`config.mk`:
```
export PLATFORM = ihp-sg13g2
export DESIGN_NAME = midi_encoder
export DESIGN_NICKNAME = d
export VERILOG_FILES = /design/src/rtl/midi_encoder_pkg.sv /design/src/rtl/midi_encoder.sv
export SDC_FILE = /design/constraint.sdc
export NUM_CORES = 1
export LEC_CHECK = 0
export BUFFER_PORTS_ARGS = -buffer_cell sg13g2_buf_4
export CORE_MARGIN = 30
export CORE_UTILIZATION = 55
export CTS_BUF_LIST = sg13g2_buf_4 sg13g2_buf_8
export DETAILED_ROUTE_END_ITERATION = 8
export GPL_TIMING_DRIVEN = 0
export PLACE_DENSITY_LB_ADDON = 0.05
export RECOVER_POWER = 25
export SLEW_MARGIN = 20
export SYNTH_ARGS = -nofsm -noshare
export SYNTH_HDL_FRONTEND = slang
export SYNTH_SLANG_ARGS = --single-unit
```
`constraint.sdc`:
```
create_clock -name clock_50_000_000 -period 2.95 [get_ports clock_50_000_000]
set_input_delay 0.7375 -clock clock_50_000_000 [delete_from_list [all_inputs] [get_ports clock_50_000_000]]
set_output_delay 0.7375 -clock clock_50_000_000 [all_outputs]
set_load 0.1 [all_outputs]
```
`src/rtl/midi_encoder_pkg.sv`:
```
// Shared byte-width config and MIDI message types for the transmit path.
// The MIDI package also provides the status byte composition helper.
package CONFIG;
    localparam int BYTE_WIDTH = 8;
endpackage

package MIDI;
    typedef enum logic [3:0] {
        NOTE_OFF         = 4'h8,
        NOTE_ON          = 4'h9,
        POLY_PRESSURE    = 4'hA,
        CONTROL_CHANGE   = 4'hB,
        PROGRAM_CHANGE   = 4'hC,
        CHANNEL_PRESSURE = 4'hD,
        PITCH_BEND       = 4'hE,
        SYSTEM           = 4'hF
    } message_type_t;

    typedef struct packed {
        message_type_t                 message_type;
        logic [CONFIG::BYTE_WIDTH-1:0] data_byte1;
        logic [CONFIG::BYTE_WIDTH-1:0] data_byte2;
    } message_t;

    localparam logic [CONFIG::BYTE_WIDTH-1:0] STATUS_MASK = 8'hF0;
    localparam int CHANNEL_WIDTH = 4;

    // Type nibble in the high half, channel in the low half.
    function automatic logic [CONFIG::BYTE_WIDTH-1:0] status_byte(
        input message_type_t            message_type,
        input logic [CHANNEL_WIDTH-1:0] channel
    );
        return ({message_type, 4'h0} & STATUS_MASK) | {4'h0, channel};
    endfunction
endpackage

```
`src/rtl/midi_encoder.sv`:
```
// Serializes one MIDI message into status + two data bytes for the UART TX,
// with optional running-status compression invalidated after an idle timeout.
module midi_encoder
    import MIDI::*;
#(
    parameter int CHANNEL              = 0,
    parameter bit NOTE_OFF_AS_ZERO_VEL = 1,
    parameter int RS_TIMEOUT           = 15_000_000
) (
    input  logic                          clock_50_000_000,
    input  logic                          reset_l,
    input  message_t                      message,
    input  logic                          message_valid,
    output logic                          message_ready,
    output logic [CONFIG::BYTE_WIDTH-1:0] data_out,
    output logic                          data_out_valid,
    input  logic                          data_out_ready
);
    localparam int BW = CONFIG::BYTE_WIDTH;
    localparam bit RS_EN = (RS_TIMEOUT != 0);
    localparam int TW = RS_EN ? $clog2(RS_TIMEOUT + 1) : 1;
    localparam logic [TW-1:0] TIMER_MAX = TW'(RS_EN ? RS_TIMEOUT - 1 : 0);
    localparam logic [CHANNEL_WIDTH-1:0] CH = CHANNEL_WIDTH'(CHANNEL);
    localparam logic [BW-1:0] DATA_MASK = {1'b0, {(BW-1){1'b1}}};

    typedef enum logic [1:0] {IDLE, STATUS, DATA1, DATA2} state_t;

    state_t          state, state_n;
    message_t        buffer, buffer_n;
    message_t        mapped;
    logic [BW-1:0]   data_out_n;
    logic            data_out_valid_n;
    logic [BW-1:0]   last_status, last_status_n;
    logic            last_valid, last_valid_n;
    logic [TW-1:0]   timer, timer_n;
    logic [BW-1:0]   new_status, buf_status;
    logic            supported, in_xfer, out_xfer;

    assign message_ready = (state == IDLE);
    assign in_xfer       = message_valid && message_ready;
    assign out_xfer      = data_out_valid && data_out_ready;

    // Buffer holds the already-mapped type and data bytes with bit 7 cleared.
    always_comb begin
        mapped            = message;
        mapped.data_byte1 = message.data_byte1 & DATA_MASK;
        mapped.data_byte2 = message.data_byte2 & DATA_MASK;
        if (NOTE_OFF_AS_ZERO_VEL && message.message_type == NOTE_OFF) begin
            mapped.message_type = NOTE_ON;
            mapped.data_byte2   = '0;
        end
    end

    assign supported  = mapped.message_type inside {NOTE_ON, NOTE_OFF, CONTROL_CHANGE};
    assign new_status = status_byte(mapped.message_type, CH);
    assign buf_status = status_byte(buffer.message_type, CH);

    always_comb begin
        state_n          = state;
        buffer_n         = buffer;
        data_out_n       = data_out;
        data_out_valid_n = data_out_valid;
        last_status_n    = last_status;
        last_valid_n     = last_valid;
        timer_n          = '0;
        case (state)
            IDLE: begin
                if (in_xfer) begin
                    buffer_n = mapped;
                    if (supported) begin
                        data_out_valid_n = 1'b1;
                        if (RS_EN && last_valid && new_status == last_status) begin
                            state_n    = DATA1;
                            data_out_n = mapped.data_byte1;
                        end else begin
                            state_n    = STATUS;
                            data_out_n = new_status;
                        end
                    end
                end else if (RS_EN) begin
                    // Saturate at the limit; running status expires here.
                    if (timer == TIMER_MAX) begin
                        last_valid_n = 1'b0;
                        timer_n      = timer;
                    end else begin
                        timer_n = timer + TW'(1);
                    end
                end
            end
            STATUS: if (out_xfer) begin
                state_n    = DATA1;
                data_out_n = buffer.data_byte1;
                if (RS_EN) begin
                    last_status_n = buf_status;
                    last_valid_n  = 1'b1;
                end
            end
            DATA1: if (out_xfer) begin
                state_n    = DATA2;
                data_out_n = buffer.data_byte2;
            end
            DATA2: if (out_xfer) begin
                state_n          = IDLE;
                data_out_valid_n = 1'b0;
            end
            default: state_n = IDLE;
        endcase
    end

    always_ff @(posedge clock_50_000_000 or negedge reset_l) begin
        if (!reset_l) begin
            state          <= IDLE;
            buffer         <= '0;
            data_out       <= '0;
            data_out_valid <= 1'b0;
            last_status    <= '0;
            last_valid     <= 1'b0;
            timer          <= '0;
        end else begin
            state          <= state_n;
            buffer         <= buffer_n;
            data_out       <= data_out_n;
            data_out_valid <= data_out_valid_n;
            last_status    <= last_status_n;
            last_valid     <= last_valid_n;
            timer          <= timer_n;
        end
    end
endmodule

```
==> metrics.txt, run 1 <==
# IOs=34; Core ar.=approximately 9200 µm²; CP Data Arrival Time=about 1.2 ns; GRT Residual Overflow=0; Clock Pin Slew Worst Setup and Hold Paths=0.03 ns; biggest area consumer among synthesized cells=dfrbpq_1; dpl hpwl=7320 µm; Metal3 wire len=approximately 4600 µm; Sink Count=58; top cells by count, synth=dfrbpq_1 (58), nor2_1 (31), nand2_1 (23); root buffer cell=buf_4; max-fanout violation count=1; WHS Path Cells=2; count leader, synth=dfrbpq_1; Worst Hold Class=reg -> reg; gr usage total=under 10%; failing checks=max-fanout violations; Yosys warning count=1; IO Port Bufs=31; minimum clock period=1.90 ns; total number of vias=2253; first-pass GRT wire length=15100 µm; register bit total from synthesis=58; initial core utilization=a little under three fifths; Fin Setup TNS=0 ns; crit path from=state[1]; pwr dens=284 nW/µm²; Post-CTS Hold Fix Bufs=0; CP max stage cell=buf_4; DRC errors left=0; WL Metal4=76 µm; placed cells=343; # setup viols final=0; Yosys top cell area share=54.5%; Primary FF master, synth=dfrbpq_1; Routed Antenna Nets=0; Post-CTS Setup Bufs=0; antenna violations before repair=0; Cell Chain, Critical Path=buf_2, buf_1, nor2_1, buf_4; DRT Pass-1 Iters=5; DIE AREA=about 25000 µm²; largest cells by area after synthesis=dfrbpq_1 (55%), mux2_1 (5.9%), nor2_1 (4.3%); nets=386; Syn Std Cell Area=around 5200 µm²; Antenna Cells=0; layout cell share with drive strength beyond 1=between 10% and 20%; Clock Latency Late Sink=0.33 ns; Max-slew headroom=a little over four fifths; crit-path max FO=8; CP peak stage delay=about 0.24 ns; FF-to-FF setup slack=between 1 and 1.5 ns; Hold Path End=timer[5]; leakage=~220 nW; fill count=447; peak supply drop=roughly 2.9 mV; endpoints failing hold=0; area grow syn2layout=19.4%; Crit Path Class=reg -> out; fin crit share=64.4%; Rows=25; Die X=157 µm; skew final=0.00535 ns; Vias/cell=6.16; worst r2r src=timer[1]; largest net degree at the start of global routing=17; gpl congestion=0.496; initial DRC count=120; vias in the first global route=2374; Inserted Clock Buffers=17; Routed WL=between 9000 and 10000 µm; deepest clock path buffer count=2; CP Buf/Inv Count=3; pre-CTS setup slack=0.974 ns; Metal2 WL=4880 µm; PostCTS Resize Cnt=0; # H-tree levels=4; mean cell area of the mapped netlist=17.8 µm²; Critical Path Stages=4; Netlist cell types=32; Hold Startpoint=timer[5]; Final Non-Filler Cells=366; Crit Reg-Reg Endpoint=timer[22]; Slew Limit Fails=0; depth of the most critical reg-to-reg path=7; status=complete, but fails checks; unrepaired setup endpoints after global routing=false; total of max-cap violations=0; Mapped Nets=317; CP Data Required Time=2.21 ns; cells after synthesis=roughly 290; Well Taps=0; setup ws final=1.05 ns; CTS tree=done; die span in y=between 150 and 200 µm; fmax=0.527 GHz; Critical Path Start Type=flip-flop; Crit path max-delay family=buffers and inverters; crit path capture type=primary output; wire length per cell=26.1 µm; Least-Margin Pin Slew=0.400 ns; register area share after synthesis=54.5%
## metrics by stage
step	power, mW	utilization, %	hold WS (ns)	cell area [µm²]
final	1.76	67.9	0.290	6220
after global routing	1.81	67.9	0.305	6220
after CTS	1.77	67.9	0.295	6220
after detailed placement	1.14	63.3	0.286	5800
after global placement	1.13	61.8	0.282	5660
after floorplan	1.10	-	0.265	5210
## per-layer routing
layer   vias up  GRT usage, %  share of wire [%]
Metal3       22          9.48                 48
Metal1     1212             -                  -
Metal5        -             0                  0
Metal2     1019          13.5                 51
Metal4        0             0               0.80
## cell families (layout without fill, tap and decap cells)
group                     count (synthesis)  after routing  synth area share, %
AOI/OAI and AO/OA                        48             48                 9.50
xor gates and xnor gates                 18             18                 5.01
buffers and inverters                    32            105                 4.18
DFF                                      58             58                 54.5
muxes                                    17             17                 5.92
and+or+nand+nor                         120            120                 20.9
## power breakdown
part	switching [mW]	internal (mW)	total (mW)
sequential	0.00127	1.06	1.06
combinational	0.0350	0.0242	0.0592
clock	0.227	0.414	0.641
## cell type report
cell class / instances / area (µm²) / area share, %
Clock buffer: 17 / 392 / 6.30
Buffer: 11 / 103 / 1.66
Inverter: 21 / 114 / 1.84
Clock inverter: 6 / 32.7 / 0.525
Sequential cell: 58 / 2840 / 45.7
Timing Repair Buffer: 50 / 588 / 9.45
Multi-Input combinational cell: 203 / 2150 / 34.6
## worst max-delay path by stage
stage	endpoint
2_1_floorplan	message_ready
3_3_place_gp	data_out[2]
3_5_place_dp	data_out[0]
4_1_cts	message_ready
5_1_grt	message_ready
6_report	message_ready
## flip-flops by register name (all words and copies together) (netlist names)
register        flops
buf_status          4
last_status         4
data_out            8
last_valid          1
data_out_valid      1
buffer             14
timer              24
state               2
## worst register-to-register path, delay by kind of cell (launching register included)
kind                   cells  stage delay (ns)
buffers and inverters      2             0.30
AND/OR/NAND/NOR            5             0.94
flip-flops                 1             0.22
## cells in the final DEF, fill, tap and decap left out, drive strengths merged
cell	netlist	final
nor3	16	16
nand2b	2	2
dlygate4sd2	0	1
a221oi	4	4
and3	3	3
nand4	8	8
nand3b	2	2
and4	1	1
nor4	2	2
inv	21	27
buf	11	77
or4	2	2
nand2	23	23
or2	1	1
or3	5	5
a21o	1	1
mux2	17	17
nor2b	10	10
nor2	31	31
nand3	12	12
xor2	10	10
and2	2	2
a22oi	13	13
dfrbpq	58	58
o21ai	12	12
xnor2	8	8
a21oi	18	18
Power figures use the tool's default switching activity.
==> run 2: changes to the inputs <==
Settings changed: ABC_AREA set to 1.
Clock period 2.95 ns to 1.9 ns, I/O delays scaled along.
==> run 2 against run 1 <==
  * The flow still finishes with violations (max-fanout violations)
  * Setup slack got worse by 0.86 ns
  * Power rose to 2.5 times the previous value
  * Sequential share of layout area rose by 0.87 points
  * Synthesized cell count rose by 9.2%
  * Register-to-register slack got worse by 1.2 ns
  * Synthesized area fell by 2.1%
  * Die area fell by 1.3%
  * Clock skew fell by 0.0029 ns
  * Sequential power rose by 110%
  * Critical endpoint is now data_out[6]
  * Largest power group unchanged
==> metrics.txt, run 2 <==
skew final=~0.0025 ns; vias in the first global route=roughly 2500; Cell Chain, Critical Path=inv_1, nor2_2, buf_2, nor2_2, inv_1, a22oi_1, inv_1, a21oi_1, inv_1, buf_2, buf_1, nor2b_1, a22oi_1; Die X=156 µm; DRC errors left=0; register area share after synthesis=55.7%; CP Data Arrival Time=1.91 ns; Least-Margin Pin Slew=0.302 ns; max-fanout violation count=1; Rows=25; CTS tree=done; Primary FF master, synth=dfrbpq_1; first-pass GRT wire length=14700 µm; Fin Setup TNS=0 ns; peak supply drop=slightly above 9 mV; most frequent cells in the layout=inv_1 (58), dfrbpq_1 (58), nand2_1 (32); cells after synthesis=320; Post-CTS Setup Bufs=0; top cells by count, synth=dfrbpq_1 (58), inv_1 (52), nand2_1 (32); Tot Pwr=between 4 and 5 mW; Clock Pin Slew Worst Setup and Hold Paths=0.03 ns; Max-slew headroom=around 88%; Core ar.=9070 µm²; Clock Latency Late Sink=0.33 ns; Inserted Clock Buffers=17; multi-input logic area=1930 µm²; dpl hpwl=roughly 7000 µm; biggest area consumer among synthesized cells=dfrbpq_1; Yosys top cell area share=55.7%; biggest regs=timer: 24 flops, buffer: 14 flops, data_out: 8 flops; Biggest register=timer; PostCTS Resize Cnt=0; Final Non-Filler Cells=391; crit-path max FO=8; failing checks=max-fanout violations; leakage=221 nW; pwr dens=722 nW/µm²; Yosys warning count=1; layout cell share with drive strength beyond 1=16.4%; gpl congestion=0.492; deepest clock path buffer count=2; DRT Pass-1 Iters=4; # setup viols final=0; gr usage total=5.42%; initial DRC count=97; critical path's most frequent cell=inv_1; minimum clock period=1.71 ns; Sink Count=58; count leader, synth=dfrbpq_1; Crit Path Class=reg -> reg; crit path capture type=flip-flop; largest net degree at the start of global routing=17; Post-CTS Hold Fix Bufs=0; mean cell area of the mapped netlist=15.9 µm²; nets=between 400 and 500; Critical Path Start Type=flip-flop; fill count=448; Slew Limit Fails=0; placed cells=between 300 and 400; unrepaired setup endpoints after global routing=false; fin crit share=89.9%; max reg flops=24; area grow syn2layout=19.7%; CP peak stage delay=between 0.2 and 0.25 ns; # IOs=34; Well Taps=0; total number of vias=2347; largest cells by area after synthesis=dfrbpq_1 (56%), inv_1 (5.6%), o21ai_1 (5.5%); antenna violations before repair=0; Routed WL=9090 µm; root buffer cell=buf_4; Syn Std Cell Area=5100 µm²; Netlist cell types=26; Reg area=2840 µm²; CP Data Required Time=2.10 ns; Mapped Nets=344; Routed Antenna Nets=0; register bit total from synthesis=58; CP max stage cell=dfrbpq_1; Vias/cell=6.00; Antenna Cells=0; initial core utilization=56.2%; total of max-cap violations=0; IO Port Bufs=31; Worst Hold Class=reg -> reg; die span in y=156 µm; # H-tree levels=4; endpoints failing hold=0; fmax=0.585 GHz; GRT Residual Overflow=0; wire length per cell=around 23 µm; status=complete, but fails checks; DIE AREA=24400 µm²
-- run 2: area by class of cell --
type,instances,share of cell area (%)
Buffer,6,0.743
Inverter,53,4.81
Multi-Input combinational cell,203,31.6
Clock inverter,6,0.535
Timing Repair Buffer,48,9.42
Clock buffer,17,6.42
Sequential cell,58,46.5
-- run 2: kinds of logic (layout without fill, tap and decap cells) --
logic type / count (synthesis) / count (layout) / share of synthesized area, %
XOR/XNOR: 1 / 1 / 0.285
buffers and inverters: 59 / 130 / 6.65
flip-flops: 58 / 58 / 55.7
AO/OA/AOI/OAI: 59 / 59 / 11.1
AND/OR/NAND/NOR: 135 / 135 / 23.4
multiplexers: 8 / 8 / 2.85
-- run 2: worst max-delay path: cells and delay by family, from the launching register on --
family / cells / cell delay [ns]
buffers and inverters: 7 / 0.80
and+or+nand+nor: 3 / 0.30
AOI/OAI and AO/OA: 3 / 0.26
DFF: 1 / 0.22
-- run 2: power by group --
group,switching (mW),total (mW),internal (mW)
clock network,0.354,0.997,0.642
logic,0.745,1.15,0.404
registers,0.128,2.27,2.14
total,1.23,4.41,3.18
-- run 2: metal layers --
metal	wire, µm	part of all wire (%)	GRT usage, %	vias up
Metal1	-	-	-	1252
Metal2	5150	57	14.3	1052
Metal5	5	0.055	0	-
Metal4	153	1.7	0	2
Metal3	3780	42	8.06	41
-- run 2: through the flow --
stage          hold slack, ns  util, %  setup WS [ns]  area, µm²
3_3_place_gp            0.280     61.2          0.285       5550
3_5_place_dp            0.284     62.6         0.0538       5680
6_report                0.297     67.3          0.191       6110
4_1_cts                 0.296     67.3         0.0232       6100
2_1_floorplan           0.268        -          0.349       5100
5_1_grt                 0.294     67.3         0.0770       6110
-- run 2: path summary, 6_finish.rpt --
path                                     from       endpoint  slack (ns)  cells past startpoint
worst min-delay path            buf_status[7]  buf_status[7]        0.30                      2
worst min register to register  buf_status[7]  buf_status[7]        0.30                      2
max in group asynchronous             reset_l      timer[14]        0.62                      5
min in group asynchronous             reset_l       timer[4]        0.74                      3
worst max register to register       state[0]    data_out[6]        0.19                     13
worst max-delay path                 state[0]    data_out[6]        0.19                     13
==> run 3: changes to the inputs <==
Settings changed: CORE_UTILIZATION 55 to 54.
==> run 3 against run 2 <==
  * The run still ends with max-fanout violations unresolved
  * Clock power shrank 0.4%
  * Sequential share of layout area grew 0.069 points
  * Clock-buffer cell count is the same
  * Highest routed layer is now Metal4
==> metrics.txt, run 3 (same netlist as run 2, synthesis figures left out) <==
Hold Startpoint=buffer[14]; Post-CTS Hold Fix Bufs=0; layout cell share with drive strength beyond 1=16.1%; Sw Share=27.7%; deepest clock path buffer count=2; # H-tree levels=4; total number of vias=2366; Rows=25; fill count=around 460; first-pass GRT wire length=14700 µm; largest net degree at the start of global routing=17; DIE AREA=24700 µm²; most frequent cells in the layout=inv_1 (58), dfrbpq_1 (58), nand2_1 (32); Inserted Clock Buffers=17; crit-path max FO=8; Logic pwr share=between 20% and 30%; die span in y=157 µm; nets=411; Fin Setup TNS=0 ns; multi-input logic area=1930 µm²; peak supply drop=approximately 5.2 mV; Hold Path End=buffer[14]; initial core utilization=a little under three fifths; Routed WL=9230 µm; worst r2r src=state[0]; CP Data Required Time=2.10 ns; CP peak stage delay=0.23 ns; GR Util Metal3=8.58%; antenna violations before repair=0; WHS Path Cells=2; pwr dens=around 720 nW/µm²; leakage=between 200 and 250 nW; wire length per cell=23.6 µm; CP Data Arrival Time=1.96 ns; total of max-cap violations=0; Post-CTS Setup Bufs=0; Int Pwr=around 3.2 mW; CTS tree=done; biggest regs=timer: 24 flops, buffer: 14 flops, data_out: 8 flops; Crit Reg-Reg Endpoint=data_out[6]; status=complete, but fails checks; dpl hpwl=7130 µm; CP max stage cell=dfrbpq_1; unrepaired setup endpoints after global routing=false; fin crit share=a little over 90%; grt Metal2 use=13.5%; Die X=about 160 µm; crit path capture type=flip-flop; max reg flops=24; gr busiest metal=Metal2; vias in the first global route=between 2000 and 2500; minimum clock period=1.76 ns; critical path's most frequent cell=inv_1; Routed Antenna Nets=0; IO Port Bufs=31; Cell Chain, Critical Path=inv_1, nor2_2, buf_1, nor2_2, inv_1, a22oi_1, inv_1, a21oi_1, inv_1, buf_2, buf_1, nor2b_1, a22oi_1; Worst Hold Class=reg -> reg; Least-Margin Pin Slew=0.308 ns; Slew Limit Fails=0; gr usage total=approximately 5.4%; Antenna Cells=0; max-fanout violation count=1; fmax=about 0.57 GHz; DRT Pass-1 Iters=4; Sink Count=58; area grow syn2layout=19.6%; clock network power share=22.5%; end-of-flow core utilization=66.9%; depth of the most critical reg-to-reg path=13; skew final=0.00552 ns; Crit Path Class=reg -> reg; Clock Pin Slew Worst Setup and Hold Paths=0.03 ns; Biggest register=timer; Core ar.=9120 µm²; endpoints failing hold=0; root buffer cell=buf_4; # IOs=34; sw power=1.22 mW; crit path from=state[0]; Metal4 Resource Use GR=0%; GRT Residual Overflow=0; FF-to-FF setup slack=approximately 0.14 ns; gpl congestion=0.506; failing checks=max-fanout violations; initial DRC count=97; DRC errors left=0; # setup viols final=0; Max-slew headroom=87.7%; Critical Path Start Type=flip-flop; Clock Latency Late Sink=around 0.33 ns; Well Taps=0; Reg area=2840 µm²; Vias/cell=6.05; power share of the sequential group=51.4%
-- run 3: cell count changes in the layout (fill, tap and decap cells not counted), sizes merged --
cell	previous run	this run
dlygate4sd2	1	0
buf	70	71
-- run 3: power by group through the flow --
stage | sequential (mW) | clock (mW) | combinational (mW)
2_1_floorplan | 2.54 | 0 | 0.532
3_3_place_gp | 2.28 | 0 | 1.10
3_5_place_dp | 2.28 | 0 | 1.14
4_1_cts | 2.27 | 1.01 | 1.15
5_1_grt | 2.29 | 1.06 | 1.24
6_report | 2.27 | 0.993 | 1.15
-- run 3: critical path, delay by kind of cell (launching register included) --
kind	cells	cell delay, ns
buffers and inverters	7	0.92
AND/OR/NAND/NOR	3	0.27
flip-flops	1	0.23
AO/OA/AOI/OAI	3	0.21
-- run 3: repair_timing --
action / CTS / global route
setup endpoints to repair: 0 / 6
hold endpoints to repair: 0 / 0
resized for setup: 0 / 1
-- run 3: stage by stage --
step	cells	instance area, µm²	hold slack [ns]	worst slack [ns]	total power, mW
after CTS	391	6100	0.291	0.0542	4.43
after global placement	351	5550	0.278	0.268	3.38
after floorplan	320	5100	0.268	0.349	3.07
after global routing	391	6100	0.283	0.0607	4.59
final	391	6100	0.292	0.142	4.40
after detailed placement	368	5680	0.283	0.0663	3.42
-- run 3: final cells by class --
class	count	share of cell area, %
buffer	6	0.744
clock buffer	17	6.43
clock inverter	6	0.536
inverter	53	4.82
multi-input combinational	203	31.6
sequential	58	46.6
timing repair buffer	48	9.28
-- run 3: worst max path at each step --
stage          cells past startpoint           to  slack (ns)
2_1_floorplan                      6    buffer[5]        0.35
3_3_place_gp                      13  data_out[0]        0.27
3_5_place_dp                      13  data_out[0]        0.07
4_1_cts                           13  data_out[6]        0.05
5_1_grt                           13  data_out[0]        0.06
6_report                          13  data_out[6]        0.14
-- run 3: per-layer routing --
| metal | share of wire, % | vias to the layer above | routed length, µm |
|---|---|---|---|
| Metal1 | - | 1260 | - |
| Metal2 | 53 | 1055 | 4850 |
| Metal3 | 44 | 51 | 4050 |
| Metal4 | 3.5 | 0 | 325 |
| Metal5 | 0 | - | 0 |
